**src/rtl/cla128_operand_sequencer_if.sv**
```systemverilog
// ---------------------------------------------------------------------------
// cla128_operand_sequencer_if
//   Bus bundle for cla128_operand_sequencer: operand input stream, the
//   connection to the external 128-bit CLA adder, and the result stream.
//
//   Signals:
//     in_valid / in_ready / in_data[31:0] / in_cin   operand word stream
//     add_a[127:0] / add_b[127:0] / add_cin          operands to the adder
//     add_s[127:0] / add_cout                        sum from the adder
//     out_valid / out_ready / out_data[31:0]         result word stream
//     out_last / out_cout                            last-word flag, carry
//     out_ovf (only with CLA_SEQ_SIGNED_OVF_EN)      signed overflow flag
//
//   Modports:
//     master : the sequencer side
//     slave  : the environment (upstream, adder, downstream)
//
//   Optional feature macro: CLA_SEQ_SIGNED_OVF_EN
// ---------------------------------------------------------------------------
interface cla128_operand_sequencer_if;
    logic         in_valid;
    logic         in_ready;
    logic [31:0]  in_data;
    logic         in_cin;
    logic [127:0] add_a;
    logic [127:0] add_b;
    logic         add_cin;
    logic [127:0] add_s;
    logic         add_cout;
    logic         out_valid;
    logic         out_ready;
    logic [31:0]  out_data;
    logic         out_last;
    logic         out_cout;
`ifdef CLA_SEQ_SIGNED_OVF_EN
    logic         out_ovf;
`endif

    modport master (
        input  in_valid, in_data, in_cin, add_s, add_cout, out_ready,
        output in_ready, add_a, add_b, add_cin, out_valid, out_data,
`ifdef CLA_SEQ_SIGNED_OVF_EN
        output out_ovf,
`endif
        output out_last, out_cout
    );

    modport slave (
        output in_valid, in_data, in_cin, add_s, add_cout, out_ready,
        input  in_ready, add_a, add_b, add_cin, out_valid, out_data,
`ifdef CLA_SEQ_SIGNED_OVF_EN
        input  out_ovf,
`endif
        input  out_last, out_cout
    );
endinterface

```
**src/rtl/cla128_operand_sequencer.sv**
```systemverilog
// ---------------------------------------------------------------------------
// cla128_operand_sequencer
//   Collects two 128-bit operands as eight 32-bit words (A words 0-3, then
//   B words 4-7, LSW first), presents them to an external 128-bit CLA adder,
//   waits ADD_WAIT cycles, captures the sum and carry-out, and streams the
//   sum back as four 32-bit words (LSW first).
//
//   Parameters:
//     ADD_WAIT  cycles spent in ADD before the sum is captured (1..15)
//
//   Ports:
//     clk    rising-edge clock
//     rst_n  synchronous active-low reset
//     bus    cla128_operand_sequencer_if.master (operand, adder, result)
//
//   Optional feature macro: CLA_SEQ_SIGNED_OVF_EN adds bus.out_ovf, the
//   captured signed-overflow flag, valid with out_last.
// ---------------------------------------------------------------------------
module cla128_operand_sequencer #(
    parameter int unsigned ADD_WAIT = 1
) (
    input  logic                             clk,
    input  logic                             rst_n,
    cla128_operand_sequencer_if.master       bus
);

    typedef enum logic [1:0] {
        LOAD = 2'd0,
        ADD  = 2'd1,
        SEND = 2'd2
    } state_t;

    localparam logic [3:0] WAIT_INIT = 4'(ADD_WAIT - 1);

    state_t       r_state;
    state_t       w_next_state;
    logic [2:0]   r_wcnt;
    logic [3:0]   r_wait;
    logic [127:0] r_a;
    logic [127:0] r_b;
    logic         r_cin;
    logic [127:0] r_res;
    logic         r_cout;
`ifdef CLA_SEQ_SIGNED_OVF_EN
    logic         r_ovf;
`endif

    logic         w_in_ready;
    logic         w_out_valid;
    logic         w_out_last;
    logic [31:0]  w_out_data;
    logic         w_in_fire;
    logic         w_out_fire;

    assign w_in_fire  = bus.in_valid & w_in_ready;
    assign w_out_fire = w_out_valid & bus.out_ready;

    // Next-state and handshake outputs
    always_comb begin
        w_next_state = r_state;
        w_in_ready   = 1'b0;
        w_out_valid  = 1'b0;
        w_out_last   = 1'b0;
        w_out_data   = '0;
        case (r_state)
            LOAD: begin
                w_in_ready = 1'b1;
                if (bus.in_valid && (r_wcnt == 3'd7))
                    w_next_state = ADD;
            end
            ADD: begin
                if (r_wait == 4'd0)
                    w_next_state = SEND;
            end
            SEND: begin
                w_out_valid = 1'b1;
                w_out_last  = (r_wcnt[1:0] == 2'd3);
                w_out_data  = r_res[{r_wcnt[1:0], 5'd0} +: 32];
                if (bus.out_ready && (r_wcnt[1:0] == 2'd3))
                    w_next_state = LOAD;
            end
            default: w_next_state = LOAD;
        endcase
    end

    always_ff @(posedge clk) begin
        if (!rst_n) begin
            r_state <= LOAD;
            r_wcnt  <= '0;
            r_wait  <= '0;
            r_a     <= '0;
            r_b     <= '0;
            r_cin   <= 1'b0;
            r_res   <= '0;
            r_cout  <= 1'b0;
`ifdef CLA_SEQ_SIGNED_OVF_EN
            r_ovf   <= 1'b0;
`endif
        end else begin
            r_state <= w_next_state;
            case (r_state)
                LOAD: begin
                    if (w_in_fire) begin
                        // Counter bit 2 selects B, bits 1:0 the 32-bit slice
                        if (r_wcnt[2])
                            r_b[{r_wcnt[1:0], 5'd0} +: 32] <= bus.in_data;
                        else
                            r_a[{r_wcnt[1:0], 5'd0} +: 32] <= bus.in_data;
                        if (r_wcnt == 3'd0)
                            r_cin <= bus.in_cin;
                        if (r_wcnt == 3'd7) begin
                            r_wcnt <= '0;
                            r_wait <= WAIT_INIT;
                        end else begin
                            r_wcnt <= r_wcnt + 3'd1;
                        end
                    end
                end
                ADD: begin
                    if (r_wait == 4'd0) begin
                        r_res  <= bus.add_s;
                        r_cout <= bus.add_cout;
`ifdef CLA_SEQ_SIGNED_OVF_EN
                        r_ovf  <= (r_a[127] == r_b[127]) && (bus.add_s[127] != r_a[127]);
`endif
                    end else begin
                        r_wait <= r_wait - 4'd1;
                    end
                end
                SEND: begin
                    if (w_out_fire)
                        r_wcnt <= (r_wcnt[1:0] == 2'd3) ? 3'd0 : r_wcnt + 3'd1;
                end
                default: ;
            endcase
        end
    end

    assign bus.in_ready  = w_in_ready;
    assign bus.out_valid = w_out_valid;
    assign bus.out_data  = w_out_data;
    assign bus.out_last  = w_out_last;
    assign bus.out_cout  = w_out_last ? r_cout : 1'b0;
`ifdef CLA_SEQ_SIGNED_OVF_EN
    assign bus.out_ovf   = w_out_last ? r_ovf : 1'b0;
`endif
    assign bus.add_a     = r_a;
    assign bus.add_b     = r_b;
    assign bus.add_cin   = r_cin;

endmodule

```
**src/flat_wrapper.sv**
```systemverilog
// flat-port wrapper written by rule: the top's interface ports become plain ports
module cla128_operand_sequencer_flat 
#(
    parameter int unsigned ADD_WAIT = 1
)
  (clk, rst_n, bus_in_valid, bus_in_data, bus_in_cin, bus_add_s, bus_add_cout, bus_out_ready, bus_in_ready, bus_add_a, bus_add_b, bus_add_cin, bus_out_valid, bus_out_data, bus_out_last, bus_out_cout);
  cla128_operand_sequencer_if bus_i ();
  input  logic clk;
  input  logic rst_n;
  input wire logic [$bits(bus_i.in_valid)-1:0] bus_in_valid;
  input wire logic [$bits(bus_i.in_data)-1:0] bus_in_data;
  input wire logic [$bits(bus_i.in_cin)-1:0] bus_in_cin;
  input wire logic [$bits(bus_i.add_s)-1:0] bus_add_s;
  input wire logic [$bits(bus_i.add_cout)-1:0] bus_add_cout;
  input wire logic [$bits(bus_i.out_ready)-1:0] bus_out_ready;
  output wire logic [$bits(bus_i.in_ready)-1:0] bus_in_ready;
  output wire logic [$bits(bus_i.add_a)-1:0] bus_add_a;
  output wire logic [$bits(bus_i.add_b)-1:0] bus_add_b;
  output wire logic [$bits(bus_i.add_cin)-1:0] bus_add_cin;
  output wire logic [$bits(bus_i.out_valid)-1:0] bus_out_valid;
  output wire logic [$bits(bus_i.out_data)-1:0] bus_out_data;
  output wire logic [$bits(bus_i.out_last)-1:0] bus_out_last;
  output wire logic [$bits(bus_i.out_cout)-1:0] bus_out_cout;
  assign bus_i.in_valid = bus_in_valid;
  assign bus_i.in_data = bus_in_data;
  assign bus_i.in_cin = bus_in_cin;
  assign bus_i.add_s = bus_add_s;
  assign bus_i.add_cout = bus_add_cout;
  assign bus_i.out_ready = bus_out_ready;
  assign bus_in_ready = bus_i.in_ready;
  assign bus_add_a = bus_i.add_a;
  assign bus_add_b = bus_i.add_b;
  assign bus_add_cin = bus_i.add_cin;
  assign bus_out_valid = bus_i.out_valid;
  assign bus_out_data = bus_i.out_data;
  assign bus_out_last = bus_i.out_last;
  assign bus_out_cout = bus_i.out_cout;
  cla128_operand_sequencer #(.ADD_WAIT(ADD_WAIT)) u_core (.clk(clk), .rst_n(rst_n), .bus(bus_i));
endmodule
```
**config.mk**
```make
export PLATFORM = asap7
export DESIGN_NAME = cla128_operand_sequencer_flat
export DESIGN_NICKNAME = d
export VERILOG_FILES = /design/src/rtl/cla128_operand_sequencer_if.sv /design/src/rtl/cla128_operand_sequencer.sv /design/src/flat_wrapper.sv
export SDC_FILE = /design/constraint.sdc
export NUM_CORES = 1
export LEC_CHECK = 0
export BUFFER_PORTS_ARGS = -buffer_cell BUFx3_ASAP7_75t_R
export CAP_MARGIN = 10
export CORE_MARGIN = 1
export CORE_UTILIZATION = 50
export CORNER = TC
export DETAILED_ROUTE_END_ITERATION = 7
export PLACE_DENSITY = 0.76
export RECOVER_POWER = 50
export SYNTH_ARGS = -nofsm -noshare
export SYNTH_HDL_FRONTEND = slang
export SYNTH_SLANG_ARGS = --single-unit
```
**constraint.sdc**
```tcl
# times in ps, capacitances in fF
create_clock -name clk -period 290 [get_ports clk]
set_input_delay 43.5 -clock clk [delete_from_list [all_inputs] [get_ports clk]]
set_output_delay 43.5 -clock clk [all_outputs]
set_load 0.5 [all_outputs]
```
Word-level counts from Yosys, hierarchy flattened
Index checks and enable logic that the tools add are counted.
{"block": "totals", "register_bits": 395, "latchBits": 0, "ram_bits": 0, "romBits": 0, "inputBits": 166, "out_inout_bits": 293, "word_cells": 62, "mem_count": 0}
{"block": "classes", "n_addsub": 3, "multipliers": 0, "div": 0, "order_cmp": 0, "eq_ne": 11, "shifts": 3, "n_mux": 20, "bitwise": 3, "reduce_logical": 14}
{"op": "$bwmux 128", "n": 2}
{"op": "$shift 32x9->128 const A", "n": 1}
{"op": "$shiftx 128x8->32", "n": 1}
{"op": "$shiftx 32x9->128", "n": 1}
{"op": "$mux 32", "n": 1}
{"op": "$reduce_and 3->1", "n": 5}
{"op": "$mux 3", "n": 4}
{"op": "$mux 4", "n": 3}
{"op": "$ne 2x1->1 const B", "n": 6}
{"op": "$neg 7->9", "n": 1}
{"op": "$pmux 4 s2", "n": 1}
{"op": "$mux 2", "n": 3}
{"op": "$pmux 2 s3", "n": 1}
{"op": "$pmux 3 s2", "n": 1}
{"op": "$eq 2x2->1 const B", "n": 2}
{"op": "$logic_not 4->1", "n": 1}
{"op": "$mux 1", "n": 4}
{"op": "$reduce_and 4->1", "n": 1}
{"op": "$reduce_bool 2->1", "n": 2}
{"op": "$sub 4x1->4 const B", "n": 1}
{"op": "$add 3x1->3 const B", "n": 1}
{"op": "$eq 3x3->1 const B", "n": 1}
{"op": "$logic_not 3->1", "n": 1}
{"op": "$and 1x1->1", "n": 2}
{"op": "6 further kinds", "n": 7}

Longest topological paths before layout
Gate-level depths: netlist of run 1.
{"block": "logic_depth", "depth_word": 5, "ltp_mapped": 7, "ltp_nobuf": 4}

Worst setup path before layout of run 1
No wires, ideal clock.
{"block": "synth_timing", "path_type": "register -> output", "startpoint": "register u_core.r_wcnt[1]", "endpoint": "output bus_out_data[29]", "arrival_time_ps": 215.7, "t_required_ps": 246.5, "slack_ps": 30.8, "stages_incl_launch_ff": 7, "path_buffers": 3, "path_cell_list": "DFFHQNx1 > BUFx3 > BUFx2 > BUFx2 > NAND2x1 > OA211x2 > OA21x2"}
{"block": "synth_between", "elab_chain_len": 2}
{"item": "start: declaration", "line": "cla128_operand_sequencer.sv:37", "rtl": "logic [2:0] r_wcnt;"}
{"item": "start signal: assignment", "line": "cla128_operand_sequencer.sv:115", "rtl": "r_wcnt <= r_wcnt + 3'd1;"}
{"item": "start signal: assignment", "line": "cla128_operand_sequencer.sv:132", "rtl": "r_wcnt <= (r_wcnt[1:0] == 2'd3) ? 3'd0 : r_wcnt + 3'd1;"}
{"item": "$shiftx 128x8->32", "line": "cla128_operand_sequencer.sv:78", "rtl": "w_out_data = r_res[{r_wcnt[1:0], 5'd0} +: 32];"}
{"item": "$mux 32", "line": "cla128_operand_sequencer.sv:65", "rtl": "case (r_state)"}
{"item": "end: declaration", "line": "flat_wrapper.sv:21", "rtl": "output wire logic [$bits(bus_i.out_data)-1:0] bus_out_data;"}
No other way between the ends.

Worst setup path in the final report of run 1
{"block": "layout_timing", "startpoint": "register u_core.r_wcnt[1]", "endpoint": "output bus_out_cout"}
{"block": "layout_between", "elab_chain_len": 3}
{"item": "$eq 2x2->1", "line": "cla128_operand_sequencer.sv:77", "rtl": "w_out_last = (r_wcnt[1:0] == 2'd3);"}
{"item": "$mux 1", "line": "cla128_operand_sequencer.sv:65"}
{"item": "$mux 1", "line": "cla128_operand_sequencer.sv:143", "rtl": "assign bus.out_cout = w_out_last ? r_cout : 1'b0;"}
{"item": "end: declaration", "line": "flat_wrapper.sv:23", "rtl": "output wire logic [$bits(bus_i.out_cout)-1:0] bus_out_cout;"}
No other way between the ends.

==> summary.txt, run 1 <==
Outcome
  • Status: finished with violations
  • Failing checks: max-slew violations, negative setup slack

Power and ir drop
  • Post-layout total power: 3.22 mW
  • LEAKAGE: 361 nW
  • PwrDens: 10000 nW/um2
  • VDD IR max: 8.89 mV

Timing
  • Final Slew Violations: 73
  • Unrepaired setup endpoints after global routing: yes
  • Fmax: 2780 MHz
  • Fin crit share: 124%
  • Hold Slack: about 2.8 ps
  • Max-slew headroom: -20.5%
  • Worst setup margin: -70.2 ps
  • Final setup fails: 288
  • Worst-margin pin slew: 386 ps
  • Tmin final: around 360 ps
  • Fin Clk Skew: between 8 and 9 ps
  • Setup TNS: -6614 ps
  • Fin. Hold Viols: 0

Setup path
  • Critical path class: reg2out
  • CP bufs+invs: 3
  • FF-to-FF path depth: 10
  • CP peak stage delay: 77 ps
  • Levels on crit path: 6
  • Crit path DAT: 317 ps
  • Slowest CP cell: DFFHQNx3
  • CP max FO: 10
  • CP Capture Type: output port
  • CP Cell Sequence: BUFx12f -> BUFx16f -> NOR2x2 -> AND3x1 -> AND2x2 -> BUFx3
  • CP top delay family: flip-flops
  • Crit path launch type: flop
  • Required @ worst endpoint: 247 ps

Layout
  • Final core occ: 66.8%
  • Layout area overhead: 32.0%
  • Fin area: 321 um2
  • Share of cells above drive strength 1: between 50 and 60%
  • Antenna cells: 0
  • # nets final: 2756

Drt
  • Pre-antenna DRT Iters: 4
  • Routed Antenna Nets: 0
  • Drt total wl: about 7000 um
  • DR vias: 20500
  • DRC: 0
  • Vias per std cell: 7.41
  • Drt wl/cell: 2.53 um
  • DRC marker count from the first detailed-route iteration: 611

Logic synthesis
  • Mapped cell area: 243 um2
  • Most frequent cell after synthesis: OA211x2
  • Avg Synthesized Cell Area: 0.130 um2
  • FFs w/ async S/R, synth: 0%
  • Post-synthesis compound-gate area fraction: 24.7%
  • Synthesized flop and latch total: 395
  • Mapped Nets: 2032
  • Adder-Cell Fraction of Synth Area: 0%
  • Sequential area share after synthesis: a little under half
  • Unique cell type count in the Yosys netlist: 27
  • Simple-Gate Fraction of Synth Area: 16.7%
  • Largest family of logic cells by synthesized area: compound AO/OA/AOI/OAI gates
  • Top FF cell, synth: DFFHQNx1
  • Post-synth top area cell: DFFHQNx1
  • Top cell type's share of synthesized area: 47.4%
  • Synth Warn #: 1
  • Synth top cells by count: 450 x OA211x2, 428 x NAND2x1, 395 x DFFHQNx1, 328 x INVx1, 109 x BUFx2
  • Synth Instances: 1866
  • Xor/xnor cell area share of the yosys netlist: 0%
  • Main area contributors after synthesis: DFFHQNx1 47%, OA211x2 22%, NAND2x1 15%

Place
  • Post-placement cell area: between 200 and 300 um2
  • IO Port Bufs: 458
  • RD Place Congestion: 0.582
  • Post-DP HPWL: ~4400 um

Die
  • Initial core utilization: 50.6%
  • Ports: 459
  • Row count: 81
  • Die W: 24.1 um
  • Core area: 481 um2
  • Die Y: 24.1 um
  • Die Area: just under 600 um2

CTS
  • CTS tree: done
  • Max clock buf depth: 3
  • Clk Latency, worst-skew pair: 93 ps
  • CTS Root Buffer Type: BUFx8
  • CTS clk-pin slew, worst paths: 21 ps
  • H-tree levels: 1
  • CTS Buf Count: 22
  • CTS Sinks: 395

Global routing
  • GRT Max-Usage Layer: M2
  • M4 GRT Util: 4.28%
  • M3 GRT Util: 27.0%
  • Grt ovf: 0
  • Total track usage: 13.3%
  • Largest net degree at the start of global routing: 143
  • M2 usage: 30.4%
  • First-pass GRT wire length: ~10000 um
  • Number of global-route vias before repair: around 18000

Min path
  • Hold path depth: 3
  • Hold crit path type: in2reg

Flow run
  • Max cap viols: 0
[per-stage QoR]
stage | setup slack (ps) | instances
after global routing | -78.1 | 2765
after CTS | -65.9 | 2733
final | -70.2 | 2765
after floorplan | 30.8 | 1866
after detailed placement | 14.1 | 2381
after global placement | 15.9 | 2381
[timing repair]
| action | in CTS | in global routing |
|---|---|---|
| endpoints found under the setup margin | 35 | 217 |
| hold buffers | 295 | 0 |
| endpoints found under the hold margin | 389 | 0 |
| cloned | 10 | 19 |
| setup buffers | 10 | 13 |
| gates resized for setup | 37 | 62 |
| pin swaps | 8 | 8 |
[cells in the final DEF, fill, tap and decap left out, types with 3 or more instances in the layout]
cell	instances
AND3x1	5
DFFHQNx1	394
BUFx2	487
AND4x1	4
NAND2x1	419
BUFx10	5
BUFx12f	23
OA211x2	450
INVx1	328
AO21x1	35
AND2x2	4
BUFx6f	38
BUFx8	4
BUFx3	295
AOI21x1	3
BUFx16f	25
OA21x2	34
NAND2x2	10
BUFx4f	12
[worst paths after layout]
path | start | end | slack [ps]
max | u_core.r_wcnt[1] | bus_out_cout | -70
min | bus_in_data[30] | u_core.bus.add_b[126] | 3
max reg2reg | u_core.r_wcnt[1] | u_core.bus.add_b[55] | -40
min reg2reg | u_core.r_wait[3] | u_core.r_wait[3] | 67
[per-layer routing]
metal  vias to the layer above  routed length (um)
M5                           0                 284
M7                           -                   0
M3                        1812                3410
M4                         327                 948
M6                           0                   0
M2                       10800                2360
M1                        7585                   -
[worst register-to-register path, stage delays in order (launching register included)]
cell	delay, ps
DFFHQNx3	70
BUFx12f	26
BUFx3	23
BUFx12f	17
NAND2x1	15
OR5x1	57
BUFx3	25
BUFx4f	23
BUFx12f	23
NAND2x2	10
OA211x2	27
[state kept, by name (all words and copies together) (netlist names)]
signal	count
u_core.r_state	2
u_core.bus.add_b	128
u_core.r_wait	4
u_core.r_cout	1
u_core.bus.add_cin	1
u_core.r_res	128
u_core.r_wcnt	3
u_core.bus.add_a	128
[kinds of logic (layout without fill, tap and decap cells)]
kind of cell    count (synthesis)  after routing
compound gates                527            527
simple gates                  457            457
buf+inv                       487           1224
flops                         395            395
[report_power, final]
group | leakage, nW | internal, mW | switching [mW]
registers | 86.9 | 1.66 | 0.0239
clock network | 12.8 | 0.588 | 0.556
logic | 261 | 0.220 | 0.173
[final cells by class]
cell class	instances	area, um2
repair buffers	857	76.7
fillers	2267	159
clock inverters	2	0.394
inverters	330	14.5
multi-input cells	984	101
flip-flops and latches	395	115
clock buffers	35	8.30
well taps	162	4.72
No activity file was read; power rests on OpenSTA's default activity.
==> run 2, diff against run 1 <==
--- a/config.mk
+++ b/config.mk
@@ -13,6 +13,8 @@
 export DETAILED_ROUTE_END_ITERATION = 7
 export PLACE_DENSITY = 0.76
 export RECOVER_POWER = 50
+export SETUP_SLACK_MARGIN = 5.0
+export SKIP_CTS_REPAIR_TIMING = 1
 export SYNTH_ARGS = -nofsm -noshare
 export SYNTH_HDL_FRONTEND = slang
 export SYNTH_SLANG_ARGS = --single-unit
==> summary.txt, run 2 (synthesis gave the netlist of run 1 again) <==
Drt
  • Pre-antenna DRT Iters: 4 (unchanged)
  • DRC: 0 (unchanged)
  • DRC marker count from the first detailed-route iteration: 551 (-9.8%)
  • M2 WL: 2300 um (-2.3%)
  • Drt wl/cell: 2.44 um (-3.4%)
  • DR vias: 20100 (-1.9%)
  • Drt total wl: 6670 um (-4.6%)
  • Routed Antenna Nets: 0 (unchanged)
  • Vias per std cell: 7.36 (-0.69%)
  • M4 WL: 878 um (-7.4%)
  • DR WL M3: 3220 um (-5.5%)

Die
  • Die Y: 24.1 um (unchanged)
  • Core area: 481 um2 (unchanged)
  • Die W: 24.1 um (unchanged)
  • Row count: 81 (unchanged)
  • Initial core utilization: 50.6% (unchanged)
  • Ports: 459 (unchanged)
  • Die Area: 579 um2 (unchanged)

Timing
  • Final Slew Violations: 0 (-100%)
  • Worst-margin pin slew: 188 ps (-198 ps)
  • Fin Clk Skew: 8.54 ps (-0.431 ps)
  • Max-slew headroom: 41.3% (+62 points)
  • Fin. Hold Viols: 0 (unchanged)
  • Final setup fails: 107 (-63%)
  • Fin crit share: 126% (+2.3 points)
  • Tmin final: 367 ps (+6.68 ps)
  • Unrepaired setup endpoints after global routing: yes
  • Worst setup margin: -76.8 ps (-6.68 ps)
  • Fmax: 2730 MHz (-1.8%)

Power and ir drop
  • PwrDens: 10200 nW/um2 (+1.2%)
  • LEAKAGE: 352 nW (-2.4%)
  • Post-layout total power: 3.22 mW (-0.20%)
  • VDD IR max: 8.85 mV (-0.45%)

Global routing
  • Largest net degree at the start of global routing: 143 (unchanged)
  • Number of global-route vias before repair: 16200 (-12%)
  • First-pass GRT wire length: 9030 um (-10%)
  • Total track usage: 12.0% (-1.3 points)
  • Grt ovf: 0 (unchanged)

Setup path
  • Required @ worst endpoint: 247 ps (about the same)
  • CP Capture Type: output port
  • Crit path launch type: flop
  • CP max FO: 20 (+10)
  • Crit path DAT: 323 ps (+7 ps)
  • Critical path class: reg2out
  • FF-to-FF setup slack: -15 ps (+25 ps)

CTS
  • CTS Root Buffer Type: BUFx8
  • CTS clk-pin slew, worst paths: 21 ps (about the same)
  • Max clock buf depth: 3 (unchanged)
  • CTS Buf Count: 22 (unchanged)
  • CTS tree: done
  • Clk Latency, worst-skew pair: 92 ps (about the same)
  • CTS Sinks: 395 (unchanged)
  • H-tree levels: 1 (unchanged)

Min path
  • Hold crit path type: in2reg

Outcome
  • Failing checks: negative setup slack
  • Status: finished with violations

Layout
  • Antenna cells: 0 (unchanged)
  • Commonest non-fill, non-tap cell in the layout: BUFx3
  • Final core occ: 65.9% (-0.91 points)
  • Share of cells above drive strength 1: 53.3% (-0.76 points)
  • Layout area overhead: 30.3%
  • Fin area: 317 um2 (-1.4%)
  • # nets final: 2722 (-1.2%)
  • Most frequent cells in the layout: 479 x BUFx3, 450 x OA211x2, 421 x NAND2x1

Place
  • Worst slack, placed: 14.1 ps (unchanged)
  • IO Port Bufs: 458 (unchanged)
  • RD Place Congestion: 0.582 (unchanged)
  • Post-placement cell area: 283 um2 (unchanged)
  • Post-DP HPWL: 4360 um (unchanged)

Flow run
  • Max cap viols: 0 (unchanged)
run 2: worst max-delay path: stages, from the launching register on:
cell      delay (ps)
DFFHQNx3          87
BUFx24            40
NAND2x2           22
OA211x2           30
OA21x2            24
BUFx3             17
run 2: area by class of cell:
cell class,instances,area [um2]
Clock buffer,35,8.30
Tap cell,162,4.72
Clock inverter,2,0.394
Multi-Input combinational cell,985,101
Sequential cell,395,115
Timing Repair Buffer,822,72.3
Fill cell,2187,164
Inverter,330,14.5
run 2: per-stage QoR:
| stage | TNS (ps) | cells | hold WS, ps |
|---|---|---|---|
| 6_report | -2844 | 2731 | 3.99 |
| 2_1_floorplan | 0 | 1866 | 56.7 |
| 5_1_grt | -3325 | 2731 | 1.57 |
| 4_1_cts | -2727 | 2418 | -24.4 |
| 3_3_place_gp | 0 | 2381 | 64.0 |
| 3_5_place_dp | 0 | 2381 | 64.9 |
run 2: path summary, 6_finish.rpt:
path              depth (start not counted)              from                    end
setup / recovery                          5  u_core.r_wcnt[1]       bus_out_data[15]
setup reg to reg                          5  u_core.r_wcnt[1]  u_core.bus.add_a[119]
hold reg to reg                           2  u_core.r_wait[3]       u_core.r_wait[3]
hold / removal                            3   bus_in_data[30]  u_core.bus.add_b[126]
run 2: layer usage:
metal	track usage, %	share of wire, %	vias to the layer above
M7	0	0	-
M6	0.137	0	0
M5	3.15	4.1	2
M4	4.67	13	307
M3	22.9	48	1657
M2	28.1	34	10600
M1	-	-	7517
run 2: report_power, final:
group / switching (mW) / leakage, nW / total [mW] / internal, mW
logic: 0.169 / 252 / 0.388 / 0.219
clock network: 0.553 / 12.8 / 1.14 / 0.588
registers: 0.0243 / 86.9 / 1.69 / 1.66
total: 0.747 / 352 / 3.22 / 2.47
